Note: the PDK is modified. The flow below ran on IHP SG13G2 with a modified .lib file, in which the cells' delays, pin capacitances and power were randomly rescaled. The results are therefore not those of the original IHP SG13G2. The other PDK files (.lef, .gds, wire RC) are unchanged.

## src/rtl/gate_xor.sv

```systemverilog
// Parameterised bitwise XOR with a registered copy, any-difference flag and Hamming distance.
// Optional saturating count of differing cycles when GATE_XOR_STATS_EN is defined.
module gate_xor #(
    parameter int unsigned n     = 4,
    parameter int unsigned CNT_W = 16
) (
    input  logic                       clk,
    input  logic                       rst,
    input  logic                       en,
    input  logic [n-1:0]               A,
    input  logic [n-1:0]               B,
    output logic [n-1:0]               F,
    output logic [n-1:0]               F_q,
    output logic                       any_diff_q,
    output logic [$clog2(n+1)-1:0]     pop_q,
    output logic [CNT_W-1:0]           diff_cycles
);

    localparam int unsigned POP_W = $clog2(n + 1);

    logic [POP_W-1:0] pop_c;
    logic             any_diff_c;

    assign F          = A ^ B;
    assign any_diff_c = |F;

    // Hamming distance of A vs B; POP_W always holds the value n
    always_comb begin
        pop_c = '0;
        for (int unsigned i = 0; i < n; i++) begin
            pop_c = pop_c + POP_W'(F[i]);
        end
    end

    always_ff @(posedge clk) begin
        if (rst) begin
            F_q        <= '0;
            any_diff_q <= 1'b0;
            pop_q      <= '0;
        end else if (en) begin
            F_q        <= F;
            any_diff_q <= any_diff_c;
            pop_q      <= pop_c;
        end
    end

`ifdef GATE_XOR_STATS_EN
    localparam logic [CNT_W-1:0] CNT_MAX = {CNT_W{1'b1}};

    logic [CNT_W-1:0] cnt_q;

    // Saturating count of enabled cycles where the operands differ
    always_ff @(posedge clk) begin
        if (rst) begin
            cnt_q <= '0;
        end else if (en && any_diff_c && (cnt_q != CNT_MAX)) begin
            cnt_q <= cnt_q + CNT_W'(1);
        end
    end

    assign diff_cycles = cnt_q;
`else
    assign diff_cycles = '0;
`endif

endmodule

```

## config.mk

```make
export PLATFORM = ihp-sg13g2
export DESIGN_NAME = gate_xor
export DESIGN_NICKNAME = d
export VERILOG_FILES = /design/src/rtl/gate_xor.sv
export SDC_FILE = /design/constraint.sdc
export NUM_CORES = 1
export LEC_CHECK = 0
export ABC_AREA = 1
export BUFFER_PORTS_ARGS = -buffer_cell sg13g2_buf_4
export CORE_AREA = 18 18 81 84
export CTS_CLUSTER_SIZE = 7
export DETAILED_ROUTE_END_ITERATION = 10
export DIE_AREA = 0 0 99 102
export LIB_FILES = /design/modified/sg13g2_stdcell_typ_1p20V_25C.lib
export PLACE_DENSITY_LB_ADDON = 0.05
export SLEW_MARGIN = 5
export SYNTH_ARGS = -nofsm -noshare
export SYNTH_HDL_FRONTEND = slang
export SYNTH_SLANG_ARGS = --single-unit
```

## constraint.sdc

```tcl
create_clock -name clk -period 0.9 [get_ports clk]
set_input_delay 0.09 -clock clk [delete_from_list [all_inputs] [get_ports clk]]
set_output_delay 0.09 -clock clk [all_outputs]
set_load 0.02 [all_outputs]
```

## ihp-sg13g2_excerpts/config.mk

```make
# Some lines of ihp-sg13g2/config.mk
# A value set with ?= is a default, which the design's own settings replace.
export DONT_USE_CELLS += \
sg13g2_lgcp_1 \
sg13g2_sighold \
sg13g2_slgcp_1 \
sg13g2_dfrbp_2
export CORE_MARGIN ?= 17.5
export PLACE_DENSITY ?= 0.65
export MIN_ROUTING_LAYER    ?= Metal2
export MAX_ROUTING_LAYER    ?= Metal5
```

## ihp-sg13g2_excerpts/tech.lef

```lef
# Some lines of ihp-sg13g2/lef/sg13g2_tech.lef
LAYER Metal2
  TYPE ROUTING ;
  DIRECTION VERTICAL ;
  PITCH 0.48 ;
  WIDTH 0.20 ;
END Metal2
LAYER Metal3
  TYPE ROUTING ;
  DIRECTION HORIZONTAL ;
  PITCH 0.42 ;
  WIDTH 0.20 ;
END Metal3
LAYER Metal4
  TYPE ROUTING ;
  DIRECTION VERTICAL ;
  PITCH 0.48 ;
  WIDTH 0.20 ;
END Metal4
LAYER Metal5
  TYPE ROUTING ;
  DIRECTION HORIZONTAL ;
  PITCH 0.42 ;
  WIDTH 0.20 ;
END Metal5
# Some lines of ihp-sg13g2/lef/sg13g2_stdcell.lef
SITE CoreSite
  CLASS CORE ;
  SIZE 0.48 BY 3.78 ;
END CoreSite
```

## ihp-sg13g2_excerpts/setRC.tcl

```tcl
# Some lines of ihp-sg13g2/setRC.tcl
# Resistance in kohm and capacitance in pF, per um of wire. Final timing uses extracted values instead.
set_layer_rc -layer Metal2 -resistance 2.53519E-03 -capacitance 1.69121E-04
set_layer_rc -layer Metal3 -resistance 1.54329E-03 -capacitance 1.82832E-04
set_layer_rc -layer Metal4 -resistance 6.31424E-04 -capacitance 1.66454E-04
set_layer_rc -layer Metal5 -resistance 6.84051E-04 -capacitance 8.57431E-05
set_wire_rc -signal -resistance 2.07259E-03 -capacitance 1.73072E-04
set_wire_rc -clock -resistance 2.48603E-03 -capacitance 1.44812E-04
```

## ihp-sg13g2_excerpts/modified/cells.lib

```liberty
/* modified .lib: these are not the original PDK's values */
/* Excerpt of the modified library that the flow read. It holds, for a selection of cell families,
   the type with the most instances after synthesis (run 1). Some cells of the worst setup path
   after synthesis (run 1) are included. Delay tables are given for some arcs of that path, cut to
   the rows and columns near its slews and loads. Of an arc's conditions, only those that set its
   delay on the path are kept. The other tables are samples, cut to their first index points.
   Everything else is left out. */
/* /design/modified/sg13g2_stdcell_typ_1p20V_25C.lib (modified) */
library (sg13g2_stdcell_typ_1p20V_25C) {
  delay_model : table_lookup;
  capacitive_load_unit (1,pf);
  leakage_power_unit : "1pW";
  time_unit : "1ns";
  voltage_unit : "1V";
  input_threshold_pct_fall : 50;
  input_threshold_pct_rise : 50;
  nom_voltage : 1.2;
  output_threshold_pct_fall : 50;
  output_threshold_pct_rise : 50;
  slew_lower_threshold_pct_fall : 20;
  slew_lower_threshold_pct_rise : 20;
  slew_upper_threshold_pct_fall : 80;
  slew_upper_threshold_pct_rise : 80;
  power_lut_template (POWER_7x7ds1) {
    variable_1 : input_transition_time;
    variable_2 : total_output_net_capacitance;
  }
  lu_table_template (TIMING_DELAY_7x7ds1) {
    variable_1 : input_net_transition;
    variable_2 : total_output_net_capacitance;
  }
  power_lut_template (passive_POWER_7x1ds1) {
    variable_1 : input_transition_time;
  }
  cell (sg13g2_a21oi_1) {
    area : 9.072;
    cell_leakage_power : 89.2921;
    pin (Y) {
      direction : "output";
      function : "!((A1*A2)+B1)";
      timing () {
        related_pin : "A1";
        timing_sense : negative_unate;
        timing_type : combinational;
        cell_rise (TIMING_DELAY_7x7ds1) {
          index_1 ("0.0186, 0.0966, 0.174");
          index_2 ("0.001, 0.0234");
          values ( \
            "0.0501939, 0.191212", \
            "0.0777331, 0.225943", \
            "0.0928082, 0.255144" \
          );
        }
      }
    }
    pin (A1) {
      direction : "input";
      capacitance : 0.00277281;
    }
    pin (A2) {
      direction : "input";
      capacitance : 0.00280553;
    }
    pin (B1) {
      direction : "input";
      capacitance : 0.00264803;
    }
  }
  cell (sg13g2_buf_1) {
    area : 7.2576;
    cell_leakage_power : 67.2934;
    pin (X) {
      direction : "output";
      function : "A";
      timing () {
        related_pin : "A";
        timing_sense : positive_unate;
        timing_type : combinational;
        cell_rise (TIMING_DELAY_7x7ds1) {
          index_1 ("0.0186, 0.0966");
          index_2 ("0.001, 0.0234");
          values ( \
            "0.0909526, 0.211026", \
            "0.151843, 0.273087" \
          );
        }
      }
      internal_power () {
        related_pin : "A";
        rise_power (POWER_7x7ds1) {
          index_1 ("0.0186, 0.0966");
          index_2 ("0.001, 0.0234");
          values ( \
            "0.00382866, 0.00410336", \
            "0.00364684, 0.003872" \
          );
        }
      }
    }
    pin (A) {
      direction : "input";
      capacitance : 0.00172018;
    }
  }
  cell (sg13g2_dfrbpq_1) {
    area : 48.9888;
    cell_leakage_power : 326.73;
    pin (Q) {
      direction : "output";
      function : "IQ";
      timing () {
        related_pin : "CLK";
        timing_sense : non_unate;
        timing_type : rising_edge;
        cell_rise (TIMING_DELAY_7x7ds1) {
          index_1 ("0.0186, 0.0966");
          index_2 ("0.001, 0.0234");
          values ( \
            "0.187574, 0.265867", \
            "0.23266, 0.311642" \
          );
        }
      }
    }
    pin (CLK) {
      direction : "input";
      capacitance : 0.00196647;
      internal_power () {
        rise_power (passive_POWER_7x1ds1) {
          index_1 ("0.0186, 0.0966, 0.174");
          values ( \
            "0.00729089, 0.00703593, 0.00705335" \
          );
        }
      }
    }
    pin (D) {
      direction : "input";
      capacitance : 0.00100793;
    }
    pin (RESET_B) {
      direction : "input";
      capacitance : 0.00361153;
    }
    ff (IQ,IQN) {
      clear : "RESET_B'";
      clocked_on : "CLK";
      next_state : "D";
    }
  }
  cell (sg13g2_inv_1) {
    area : 5.4432;
    cell_leakage_power : 31.5016;
    pin (Y) {
      direction : "output";
      function : "!(A)";
    }
    pin (A) {
      direction : "input";
      capacitance : 0.00189252;
    }
  }
  cell (sg13g2_inv_2) {
    area : 7.2576;
    pin (Y) {
      direction : "output";
      function : "!(A)";
      timing () {
        related_pin : "A";
        timing_sense : negative_unate;
        timing_type : combinational;
        cell_fall (TIMING_DELAY_7x7ds1) {
          index_1 ("0.174, 0.3294, 0.6408, 1.263");
          index_2 ("0.001, 0.0468");
          values ( \
            "0.0610063, 0.21469", \
            "0.0765846, 0.286664", \
            "0.0976909, 0.393028", \
            "0.125459, 0.54028" \
          );
        }
      }
    }
    pin (A) {
      direction : "input";
      capacitance : 0.00374542;
    }
  }
  cell (sg13g2_nand2_1) {
    area : 7.2576;
    cell_leakage_power : 65.8089;
    pin (Y) {
      direction : "output";
      function : "!(A*B)";
      timing () {
        related_pin : "A";
        timing_sense : negative_unate;
        timing_type : combinational;
        cell_rise (TIMING_DELAY_7x7ds1) {
          index_1 ("0.0186, 0.0966");
          index_2 ("0.001, 0.0234, 0.039");
          values ( \
            "0.0279431, 0.106838, 0.160018", \
            "0.0537579, 0.159301, 0.214378" \
          );
        }
      }
    }
    pin (A) {
      direction : "input";
      capacitance : 0.0023376;
    }
    pin (B) {
      direction : "input";
      capacitance : 0.00241228;
    }
  }
  cell (sg13g2_nor2_1) {
    area : 7.2576;
    cell_leakage_power : 48.0956;
    pin (Y) {
      direction : "output";
      function : "!(A+B)";
    }
    pin (A) {
      direction : "input";
      capacitance : 0.00234132;
    }
    pin (B) {
      direction : "input";
      capacitance : 0.00224768;
    }
  }
  cell (sg13g2_nor2b_2) {
    area : 12.7008;
    pin (Y) {
      direction : "output";
      function : "!(A+!B_N)";
      timing () {
        related_pin : "A";
        timing_sense : negative_unate;
        timing_type : combinational;
        cell_rise (TIMING_DELAY_7x7ds1) {
          index_1 ("0.0186, 0.0966, 0.174");
          index_2 ("0.001, 0.0468");
          values ( \
            "0.0328724, 0.178602", \
            "0.0548967, 0.2164", \
            "0.0660224, 0.25233" \
          );
        }
      }
    }
    pin (A) {
      direction : "input";
      capacitance : 0.00436717;
    }
    pin (B_N) {
      direction : "input";
      capacitance : 0.00206396;
    }
  }
  cell (sg13g2_nor4_2) {
    area : 21.7728;
    pin (Y) {
      direction : "output";
      function : "!(A+B+C+D)";
      timing () {
        related_pin : "D";
        timing_sense : negative_unate;
        timing_type : combinational;
        cell_rise (TIMING_DELAY_7x7ds1) {
          index_1 ("0.0186, 0.0966, 0.174");
          index_2 ("0.001, 0.0468");
          values ( \
            "0.0666245, 0.363708", \
            "0.0925948, 0.391118", \
            "0.111719, 0.420335" \
          );
        }
      }
    }
    pin (A) {
      direction : "input";
      capacitance : 0.00443434;
    }
    pin (B) {
      direction : "input";
      capacitance : 0.00440221;
    }
    pin (C) {
      direction : "input";
      capacitance : 0.00436749;
    }
    pin (D) {
      direction : "input";
      capacitance : 0.00426116;
    }
  }
  cell (sg13g2_o21ai_1) {
    area : 9.072;
    cell_leakage_power : 108.91;
    pin (Y) {
      direction : "output";
      function : "!((A1+A2)*B1)";
      timing () {
        related_pin : "A1";
        timing_sense : negative_unate;
        timing_type : combinational;
        cell_rise (TIMING_DELAY_7x7ds1) {
          index_1 ("0.0186, 0.0966");
          index_2 ("0.001, 0.0234, 0.039");
          values ( \
            "0.0688467, 0.230336, 0.340914", \
            "0.0982087, 0.263713, 0.374582" \
          );
        }
      }
      internal_power () {
        related_pin : "B1";
        rise_power (POWER_7x7ds1) {
          index_1 ("0.0186, 0.0966, 0.174");
          index_2 ("0.001, 0.0234, 0.039");
          values ( \
            "0.00148448, 0.00193465, 0.00192797", \
            "0.00135005, 0.00172776, 0.00176192", \
            "0.00148002, 0.00160096, 0.00172048" \
          );
        }
      }
    }
    pin (A1) {
      direction : "input";
      capacitance : 0.00276467;
    }
    pin (A2) {
      direction : "input";
      capacitance : 0.00273929;
    }
    pin (B1) {
      direction : "input";
      capacitance : 0.0026319;
    }
  }
  cell (sg13g2_tiehi) {
    area : 7.2576;
    cell_leakage_power : 51.6788;
    pin (L_HI) {
      direction : "output";
      function : "1";
    }
  }
  cell (sg13g2_xnor2_1) {
    area : 14.5152;
    cell_leakage_power : 177.238;
    pin (Y) {
      direction : "output";
      function : "!(A^B)";
    }
    pin (A) {
      direction : "input";
      capacitance : 0.00528448;
    }
    pin (B) {
      direction : "input";
      capacitance : 0.00478301;
    }
  }
  cell (sg13g2_xor2_1) {
    area : 14.5152;
    pin (X) {
      direction : "output";
      function : "(A^B)";
      timing () {
        related_pin : "A";
        timing_sense : positive_unate;
        timing_type : combinational;
        when : "!B";
        cell_rise (TIMING_DELAY_7x7ds1) {
          index_1 ("0.0186, 0.0966");
          index_2 ("0.001, 0.0234, 0.039, 0.0648");
          values ( \
            "0.0847658, 0.242655, 0.349387, 0.525153", \
            "0.128268, 0.285358, 0.392355, 0.568297" \
          );
        }
      }
    }
    pin (A) {
      direction : "input";
      capacitance : 0.00540055;
    }
    pin (B) {
      direction : "input";
      capacitance : 0.00482747;
    }
  }
}
```

Results with the modified .lib:
After elaboration in Yosys (flattened, before gate mapping)
Index checks and enable logic that the tools add are counted.
{"block": "word_totals", "out_inout_bits": 28, "input_bits": 11, "wordCells": 8, "register_bits": 8}
{"block": "classes", "reduce_logical": 1, "add_sub_neg": 3, "n_bitwise": 1}
{"cell": "OR reduction 4 bit", "n": 1}
{"cell": "bitwise XOR 4 bit", "n": 1}
{"cell": "adder 2 x 1 -> 3 bit", "n": 1}
{"cell": "adder 3 x 1 -> 3 bit", "n": 1}
{"cell": "adder 1 x 1 -> 2 bit", "n": 1}

Longest topological paths before layout
Gate-level depths: netlist (run 1).
{"block": "depth", "ltp_word": 4, "depth_mapped": 9, "mapped_depth_nobuf": 9}

Worst setup path after synthesis (run 1)
Ideal clock, no wire load.
{"block": "synth_path", "kind": "in2reg", "start": "input A[2]", "end": "register pop_q[1]", "arrival_ns": 0.812, "setup_time_ns": 0.143, "slack_ns": -0.055, "stages": 7, "cell_sequence": "xor2_1 > inv_2 > nor4_2 > nor2_1 > nor2b_2 > nor2b_2 > nor2b_2"}
{"block": "synth_via", "elab_chain_cells": 3}
{"element": "start: declaration", "line": "10", "source": "input logic [n-1:0] A,"}
{"element": "bitwise XOR 4 bit", "line": "24", "source": "assign F = A ^ B;"}
{"element": "adder 2 x 1 -> 3 bit", "line": "31", "source": "pop_c = pop_c + POP_W'(F[i]);"}
{"element": "adder 3 x 1 -> 3 bit", "line": "31"}
{"element": "end signal: assignment", "line": "43", "source": "pop_q <= pop_c;"}
{"element": "end: declaration", "line": "15", "source": "output logic [$clog2(n+1)-1:0] pop_q,"}
Every way passes these cells.
A chain may end at the register's enable or synchronous reset.

Worst setup path in the final report (run 1)
{"block": "layout_path", "start": "input A[1]", "end": "output F[1]"}
{"block": "layout_via", "elab_chain_cells": 1}
{"element": "bitwise XOR 4 bit", "line": "24"}
{"element": "end: declaration", "line": "12", "source": "output logic [n-1:0] F,"}
Every way passes these cells.

Cells and area after synthesis (run 1), for the excerpt's cell types
{"cell": "buf_1", "n": 17, "area_um2": 123.4}
{"cell": "dfrbpq_1", "n": 8, "area_um2": 391.9}
{"cell": "o21ai_1", "n": 7, "area_um2": 63.5}
{"cell": "a21oi_1", "n": 6, "area_um2": 54.4}
{"cell": "nor2_1", "n": 6, "area_um2": 43.5}
{"cell": "xnor2_1", "n": 4, "area_um2": 58.1}
{"cell": "xor2_1", "n": 3, "area_um2": 43.5}
{"cell": "nor2b_2", "n": 3, "area_um2": 38.1}
{"cell": "inv_1", "n": 2, "area_um2": 10.9}
{"cell": "nor4_2", "n": 1, "area_um2": 21.8}
{"cell": "inv_2", "n": 1, "area_um2": 7.3}
{"cell": "nand2_1", "n": 1, "area_um2": 7.3}
{"cell": "tiehi", "n": 1, "area_um2": 7.3}
{"cell": "other types (7)", "n": 8, "area_um2": 85.3}
{"cell": "all cells", "n": 68, "area_um2": 956.2}

Slew, load and delay along the worst setup path after synthesis (run 1)
Ideal clock, no wire load.
{"block": "synth_path_start", "kind": "in2reg", "input_arrival_ns": 0.0900}
{"cell": "xor2_1", "pins": "A -> X", "edge_in_out": "rise -> rise", "in_slew_ns": 0.0000, "load_cap_pF": 0.0314, "arc_delay_ns": 0.2870, "out_arrival_ns": 0.3770}
{"cell": "inv_2", "pins": "A -> Y", "edge_in_out": "rise -> fall", "in_slew_ns": 0.3345, "load_cap_pF": 0.0093, "arc_delay_ns": 0.1151, "out_arrival_ns": 0.4921}
{"cell": "nor4_2", "pins": "D -> Y", "edge_in_out": "fall -> rise", "in_slew_ns": 0.0916, "load_cap_pF": 0.0023, "arc_delay_ns": 0.0994, "out_arrival_ns": 0.5916}
{"cell": "nor2_1", "pins": "B -> Y", "edge_in_out": "rise -> fall", "in_slew_ns": 0.0958, "load_cap_pF": 0.0042, "arc_delay_ns": 0.0577, "out_arrival_ns": 0.6493}
{"cell": "nor2b_2", "pins": "B_N -> Y", "edge_in_out": "fall -> fall", "in_slew_ns": 0.0379, "load_cap_pF": 0.0042, "arc_delay_ns": 0.0893, "out_arrival_ns": 0.7386}
{"cell": "nor2b_2", "pins": "A -> Y", "edge_in_out": "fall -> rise", "in_slew_ns": 0.0268, "load_cap_pF": 0.0045, "arc_delay_ns": 0.0464, "out_arrival_ns": 0.7850}
{"cell": "nor2b_2", "pins": "A -> Y", "edge_in_out": "rise -> fall", "in_slew_ns": 0.0408, "load_cap_pF": 0.0010, "arc_delay_ns": 0.0273, "out_arrival_ns": 0.8123}
{"block": "synth_path_end", "arrival_ns": 0.8123, "t_required_ns": 0.7574, "slack_ns": -0.0549}

Results with the modified .lib:
==> run_results.csv, run 1 <==
group,metric,value,unit
status,status,"completed",
routing,drtPass1Iterations,2,
worst_setup_path,start_kind,"primary input",
sta,clock_skew,0,ps
clocking,htreeDepth,1,
placed_design,pre_cts_ws,-155,ps
synth,ys_seq_area_frac,0.410,
clocking,clk_path_buf_depth,2,
sta,timing.fmax,1180,MHz
die,start_util,0.238,
worst_setup_path,worstPathCellList,"buf_4 -> xor2_1 -> buf_1 -> buf_4",
sta,period_needed,846,ps
finish,fin_nets,122,
synth,synth-seq-cells,8,
synth,synth_area,956,um^2
finish,fillers,270,
routing,wl_per_cell,19.4,um
pwr,p_leak,145,nW
run,cap_violations,0,
routing,via_per_inst,4.10,
placed_design,port_buffers,22,
finish,mostFrequentLayoutCell,"buf_4",
die,num_rows,17,
die,ioPinCount,39,
synth,yosysUniqueCellTypes,20,
global_routing,grt_pass1_wl,3270,um
clocking,numCtsBuffers,3,
worst_setup_path,crit_path_top_delay_cell,"buf_4",
sta,final_max_slew_viol_count,0,
worst_setup_path,crit_family,"buffers and inverters",
clocking,worstSkewPairLatency,280,ps
routing,ant_nets,0,
worst_setup_path,crit_buf_inv,3,
routing,num_vias,447,
finish,final_layout_size_suffix_gt1_frac,0.321,
sta,worstMarginPinSlew,230,ps
sta,finalCritPeriodShare,0.940,
sta,setup_ws,53.6,ps
finish,final_cell_mix,"buf_4 (19), tielo (16), buf_1 (10), dfrbpq_1 (8), tiehi (8)",
die,dieArea,0.0101,mm^2
global_routing,gr-total-overflow,0,
global_routing,grt_usage,0.0309,
die,tapCellCount,0,
global_routing,antenna_found_initial,0,
clocking,cts_root_buffer,"buf_2",
routing,drcViolationCount,0,
clocking,cts_tree,"built",
synth,yosys_warnings,1,
synth,yosys.area.top_type,"dfrbpq_1",
worst_setup_path,worstPathArrival,760,ps
sta,drv_fanout,0,
sta,timing_hold_violations_final,0,
finish,multi_input_area,397,um^2
clocking,clk_pin_slew_worst_paths,80,ps
synth,syn-instance-count,68,
global_routing,grt_max_degree,9,
sta,max_slew_margin,0.908,
pwr,p_per_area,462,mW/mm^2
sta,grt_setup_unrepaired,"no",
die,die_x,99,um
global_routing,grt_pass1_vias,515,
die,die_h,102,um
synth,synth_top_area_share,0.410,
routing,drt-initial-drc-count,12,
clocking,cts.sink_count,8,
sta,setup_violations,0,
worst_setup_path,critPathRequiredTime,810,ps
routing,wl,2120,um
synth,ys.flop_type,"dfrbpq_1",
worst_setup_path,endpoint_kind,"primary output",
min_path,hp-class,"in -> reg",
synth,syn_area_per_cell,14.1,um^2
worst_setup_path,crit_type,"in -> out",
placed_design,dpl.hpwl,1880,um
worst_setup_path,critPathMaxStageDelay,220,ps
sta,setup-tns-final,0,ps
finish,seq_area,392,um^2
finish,n_antenna_cell,0,
worst_setup_path,path_max_fanout,2,
placed_design,gp_congestion,0.510,
pwr,max-vdd-ir-drop,1740,uV
synth,synthTopCellsByArea,"dfrbpq_1 (41%), buf_1 (13%), o21ai_1 (6.6%), xnor2_1 (6.1%), a21oi_1 (5.7%)",
die,core-area,0.00401,mm^2
finish,syn2layout_area_growth,51.4,%
worst_setup_path,path_common_cell,"buf_4",
[timing repair]
item | 4_1_cts | 5_1_grt
setup endpoints to repair | 1 | 6
hold buffers | 0 | 0
pin swaps | 1 | 2
setup buffers | 1 | 0
resized for setup | 0 | 3
[final timing paths]
check	from	end	slack (ps)	cells after the start
max	A[1]	F[1]	50	4
min	en	F_q[1]	60	2
max reg2reg	pop_q[1]	pop_q[1]	310	3
min reg2reg	F_q[1]	F_q[1]	390	2
[final cells by class]
type | count | area share
multi-input combinational | 37 | 0.274
clock buffer | 3 | 0.0188
tie | 24 | 0.120
inverter | 4 | 0.0201
sequential | 8 | 0.271
timing repair buffer | 33 | 0.296
[routing by layer]
layer,global-route usage,vias up,routed length [um]
Metal1,-,268,-
Metal4,0,0,0
Metal2,0.0719,179,1070
Metal5,0,-,0
Metal3,0.0531,0,1040
[Yosys cell counts (2+ instances only)]
master	instances
xor2_1	3
o21ai_1	7
a21oi_1	6
dfrbpq_1	8
nor2_1	6
inv_1	2
xnor2_1	4
buf_1	17
nor2_2	2
nor2b_2	3
[state kept, by name, summed over array words and instances (netlist names)]
| name | flops |
|---|---|
| any_diff_q | 1 |
| F_q | 4 |
| pop_q | 3 |
[per-stage QoR]
step | power [W] | util | instances | instance area (um^2) | hold slack [ps]
after floorplan | 0.000481 | - | 90 | 1120 | 239
after global placement | 0.000565 | 0.349 | 107 | 1400 | 362
after detailed placement | 0.000564 | 0.349 | 107 | 1400 | 364
after CTS | 0.000674 | 0.358 | 111 | 1440 | 58.6
after global routing | 0.000725 | 0.361 | 109 | 1450 | 46.1
final | 0.000670 | 0.361 | 109 | 1450 | 63.6
[report_power, final]
part / total [W] / switching (W) / internal, W
Sequential: 0.000345 / 0.00000980 / 0.000336
Combinational: 0.000218 / 0.000131 / 0.0000868
Clock: 0.000106 / 0.0000624 / 0.0000436
[cell families (layout without fill, tap and decap cells)]
kind of cell / count (synthesis) / in the layout / share of synthesized area
xor gates and xnor gates: 7 / 7 / 0.106
AOI/OAI and AO/OA: 13 / 13 / 0.123
buffers and inverters: 21 / 40 / 0.159
DFF: 8 / 8 / 0.410
other: 2 / 24 / 0.0152
and+or+nand+nor: 17 / 17 / 0.186
No activity file was read; power rests on OpenSTA's default activity.
==> inputs of run 2 (changes only) <==
HOLD_SLACK_MARGIN = 0.12   (was default)
clock period = 1 ns   (was 0.9 ns; I/O delays follow)
Results with the modified .lib:
==> run_results.csv, run 2 (same netlist as run 1, synthesis figures left out) <==
group,metric,value,unit
worst_setup_path,path_common_cell,"buf_4",
placed_design,dpl.hpwl,1880,um
clocking,clk_pin_slew_worst_paths,80,ps
die,die_x,99,um
clocking,htreeDepth,1,
clocking,numCtsBuffers,3,
pwr,max-vdd-ir-drop,1580,uV
routing,wl,2110,um
routing,drt-initial-drc-count,8,
global_routing,antenna_found_initial,0,
worst_setup_path,worstPathArrival,780,ps
run,cap_violations,0,
sta,max_slew_margin,0.914,
sta,worstMarginPinSlew,216,ps
clocking,cts_tree,"built",
placed_design,port_buffers,22,
sta,clock_skew,0,ps
global_routing,gr-total-overflow,0,
global_routing,grt_usage,0.0316,
finish,largest_register_ffs,4,
worst_setup_path,start_kind,"primary input",
routing,num_vias,470,
finish,seq_area,392,um^2
routing,via_per_inst,4.31,
min_path,hp-class,"in -> reg",
global_routing,grt_max_degree,9,
finish,final_layout_size_suffix_gt1_frac,0.321,
sta,grt_setup_unrepaired,"no",
clocking,clk_path_buf_depth,2,
worst_setup_path,crit_type,"in -> out",
worst_setup_path,path_max_fanout,3,
clocking,worstSkewPairLatency,280,ps
placed_design,gp_congestion,0.520,
finish,utilization,0.354,
finish,largest_registers,"F_q (4), pop_q (3), any_diff_q (1)",
routing,drtPass1Iterations,4,
placed_design,pre_cts_ws,-91.0,ps
sta,period_needed,876,ps
sta,finalCritPeriodShare,0.876,
global_routing,grt_pass1_wl,3330,um
die,start_util,0.238,
die,dieArea,0.0101,mm^2
worst_setup_path,endpoint_kind,"primary output",
finish,fin_nets,122,
die,num_rows,17,
sta,timing.fmax,1140,MHz
finish,n_antenna_cell,0,
routing,drcViolationCount,0,
finish,final_cell_mix,"buf_4 (22), tielo (16), buf_1 (10), dfrbpq_1 (8), tiehi (8)",
worst_setup_path,critPathRequiredTime,900,ps
global_routing,grt_pass1_vias,513,
finish,largest_register,"F_q",
worst_setup_path,crit_family,"buffers and inverters",
finish,mostFrequentLayoutCell,"buf_4",
clocking,cts.sink_count,8,
sta,final_max_slew_viol_count,0,
sta,drv_fanout,0,
die,ioPinCount,39,
sta,timing_hold_violations_final,0,
finish,fillers,273,
clocking,cts_root_buffer,"buf_2",
pwr,p_per_area,421,mW/mm^2
finish,syn2layout_area_growth,48.6,%
routing,ant_nets,0,
finish,multi_input_area,397,um^2
die,core-area,0.00401,mm^2
routing,wl_per_cell,19.4,um
sta,setup_ws,124,ps
worst_setup_path,crit_path_top_delay_cell,"buf_4",
sta,setup_violations,0,
worst_setup_path,worstPathCellList,"buf_4 -> xor2_1 -> buf_1 -> buf_4",
status,status,"completed",
die,die_h,102,um
pwr,p_leak,145,nW
worst_setup_path,crit_buf_inv,3,
worst_setup_path,critPathMaxStageDelay,200,ps
die,tapCellCount,0,
==> run 2: cell count changes in the layout (fill, tap and decap cells not counted) <==
| cell | previous run | this run |
|---|---|---|
| buf_4 | 19 | 22 |
| buf_8 | 3 | 0 |
==> run 2: worst paths after layout <==
path                            startpoint       end  slack (ps)  cells after the start
worst max-delay path                  A[2]      F[2]         120                      4
worst min-delay path                    en    F_q[2]          70                      2
worst max register to register    pop_q[1]  pop_q[1]         430                      3
worst min register to register      F_q[3]    F_q[3]         390                      2
==> run 2: worst reg2reg max path: stages (launching register included) <==
cell      delay, ps
dfrbpq_1        240
nand2_1          70
nor2b_2          90
nor2b_2          40
==> run 2: stage by stage <==
step,hold slack [ps],cells,area (um^2),power (W),setup TNS [ps]
4_1_cts,67.6,108,1410,0.000603,0
6_report,74.2,109,1420,0.000598,0
2_1_floorplan,249,90,1120,0.000433,0
5_1_grt,30.6,109,1420,0.000649,0
3_5_place_dp,362,105,1390,0.000506,-178
3_3_place_gp,364,105,1390,0.000507,-211
==> run 2: metal layers <==
| layer | up-vias | global-route usage | wire, um |
|---|---|---|---|
| Metal1 | 267 | - | - |
| Metal2 | 203 | 0.0733 | 1040 |
| Metal3 | 0 | 0.0546 | 1070 |
| Metal4 | 0 | 0 | 0 |
| Metal5 | - | 0 | 0 |
==> run 2: cell type report <==
class	instances	share of cell area
timing repair buffer	33	0.282
sequential	8	0.276
tie	24	0.123
clock buffer	3	0.0192
multi-input combinational	37	0.280
inverter	4	0.0204
==> run 2: power by group <==
part	internal [W]	switching, W	total (W)
clock network	0.0000393	0.0000591	0.0000985
logic	0.0000723	0.000118	0.000190
registers	0.000302	0.00000731	0.000309
==> run 2: repair_timing <==
item | 4_1_cts | 5_1_grt
resized for setup | 0 | 0
setup buffers | 0 | 1
hold endpoints to repair | 4 | 4
setup endpoints to repair | 0 | 1
==> inputs of run 3 (changes only) <==
MAX_ROUTING_LAYER = Metal4   (was default)
clock period = 0.9 ns   (was 1 ns; I/O delays follow)
Results with the modified .lib:
==> run_results.csv, run 3 (same netlist as run 1, synthesis figures left out) <==
group,metric,value,unit
status,status,"completed",
routing,via_per_inst,4.12,
finish,largest_register,"F_q",
global_routing,gr-total-overflow,0,
finish,n_antenna_cell,0,
clocking,cts.sink_count,8,
sta,clock_skew,0,ps
die,dieArea,0.0101,mm^2
pwr,p_per_area,462,mW/mm^2
clocking,numCtsBuffers,3,
worst_setup_path,crit_family,"buffers and inverters",
finish,final_layout_size_suffix_gt1_frac,0.321,
worst_setup_path,worstPathArrival,760,ps
placed_design,post_dp_cell_area,0.00140,mm^2
clocking,worstSkewPairLatency,280,ps
placed_design,gp_congestion,0.633,
global_routing,grt_usage,0.0426,
clocking,htreeDepth,1,
worst_setup_path,crit_path_top_delay_cell,"buf_4",
pwr,max-vdd-ir-drop,1740,uV
pwr,comb_power_share,0.325,
worst_setup_path,crit_buf_inv,3,
routing,ant_nets,0,
clocking,clk_path_buf_depth,2,
clocking,cts_root_buffer,"buf_2",
worst_setup_path,path_common_cell,"buf_4",
sta,timing.fmax,1180,MHz
sta,timing_hold_violations_final,0,
pwr,switching_share,0.303,
worst_setup_path,reg2reg_from,"pop_q[1]",
finish,mostFrequentLayoutCell,"buf_4",
clocking,clk_pin_slew_worst_paths,80,ps
worst_setup_path,crit_type,"in -> out",
worst_setup_path,worstPathCellList,"buf_4 -> xor2_1 -> buf_1 -> buf_4",
sta,grt_setup_unrepaired,"no",
routing,drtPass1Iterations,2,
pwr,p_sw,0.000203,W
die,start_util,0.238,
placed_design,pre_cts_ws,-155,ps
routing,wl,2110,um
worst_setup_path,path_max_fanout,2,
finish,fin_area,0.00145,mm^2
routing,num_vias,449,
pwr,internal_power,0.000466,W
sta,final_max_slew_viol_count,0,
placed_design,port_buffers,22,
pwr,clkPwrFrac,0.159,
placed_design,dpl.hpwl,1880,um
global_routing,grt_max_degree,9,
run,cap_violations,0,
global_routing,grt_pass1_vias,516,
global_routing,grt_pass1_wl,3280,um
global_routing,antenna_found_initial,0,
clocking,cts_tree,"built",
pwr,seq_power_share,0.516,
sta,setup_violations,0,
die,die_x,99,um
die,die_h,102,um
die,ioPinCount,39,
min_path,holdCritStartpoint,"en",
sta,period_needed,848,ps
sta,max_slew_margin,0.908,
pwr,p_leak,145,nW
worst_setup_path,rr_endpoint,"pop_q[1]",
routing,wl_per_cell,19.4,um
die,tapCellCount,0,
sta,worstMarginPinSlew,230,ps
worst_setup_path,rrSetupSlack,310,ps
sta,setup_ws,52.2,ps
sta,finalCritPeriodShare,0.942,
finish,largest_register_ffs,4,
min_path,hold_path_end,"F_q[1]",
min_path,hold_depth,2,
finish,fillers,270,
min_path,hp-class,"in -> reg",
die,num_rows,17,
finish,largest_registers,"F_q (4), pop_q (3), any_diff_q (1)",
routing,drcViolationCount,0,
finish,syn2layout_area_growth,51.4,%
worst_setup_path,critPathRequiredTime,810,ps
worst_setup_path,critPathMaxStageDelay,220,ps
worst_setup_path,start_kind,"primary input",
sta,drv_fanout,0,
finish,final_cell_mix,"buf_4 (19), tielo (16), buf_1 (10), dfrbpq_1 (8), tiehi (8)",
worst_setup_path,r2r_cells,3,
finish,fin_nets,122,
die,core-area,0.00401,mm^2
routing,drt-initial-drc-count,15,
worst_setup_path,endpoint_kind,"primary output",
[run 3: cell count changes in the layout (fill, tap and decap cells not counted)]
cell,change
buf_8,+3
buf_4,-3
[run 3: through the flow]
| step | util | setup TNS [ps] | power, W | cells | hold slack (ps) |
|---|---|---|---|---|---|
| after floorplan | - | -101 | 0.000481 | 90 | 239 |
| after global placement | 0.349 | -519 | 0.000565 | 107 | 362 |
| after detailed placement | 0.349 | -404 | 0.000564 | 107 | 364 |
| after CTS | 0.358 | 0 | 0.000674 | 111 | 58.6 |
| after global routing | 0.361 | 0 | 0.000725 | 109 | 46.1 |
| final | 0.361 | 0 | 0.000669 | 109 | 63.7 |
[run 3: area by class of cell]
class,count,area (um^2),share of cell area
clock buffer,3,27.2,0.0188
tie,24,174,0.120
timing repair buffer,33,428,0.296
inverter,4,29.0,0.0201
multi-input combinational,37,397,0.274
sequential,8,392,0.271
[run 3: timing repair]
item	CTS	global route
hold endpoints to repair	3	3
setup endpoints to repair	1	6
gates resized for setup	0	3
setup buffers	1	0
pin swaps	1	2
[run 3: power by group through the flow]
| stage | clock, W | sequential [W] | combinational (W) |
|---|---|---|---|
| after floorplan | 0 | 0.000366 | 0.000115 |
| after global placement | 0 | 0.000351 | 0.000214 |
| after detailed placement | 0 | 0.000352 | 0.000212 |
| after CTS | 0.000115 | 0.000344 | 0.000215 |
| after global routing | 0.000132 | 0.000347 | 0.000246 |
| final | 0.000106 | 0.000345 | 0.000217 |
[run 3: per-layer routing]
metal   global-route usage  part of all wire  wire (um)  vias to the layer above
Metal5                   -                 0          0                        -
Metal3              0.0531              0.50       1050                        0
Metal2              0.0719              0.50       1060                      181
Metal4                   0                 0          0                        0
Metal1                   -                 -          -                      268
[run 3: worst max-delay path by stage]
stage / from / end / slack [ps] / cells after the start
floorplan: A[2] / pop_q[1] / -50 / 7
global placement: A[1] / pop_q[0] / -180 / 7
detailed placement: A[1] / pop_q[0] / -150 / 7
CTS: A[2] / F[2] / 30 / 4
global route: F_q[0] / F_q[0] / 8 / 1
finish: A[1] / F[1] / 50 / 4
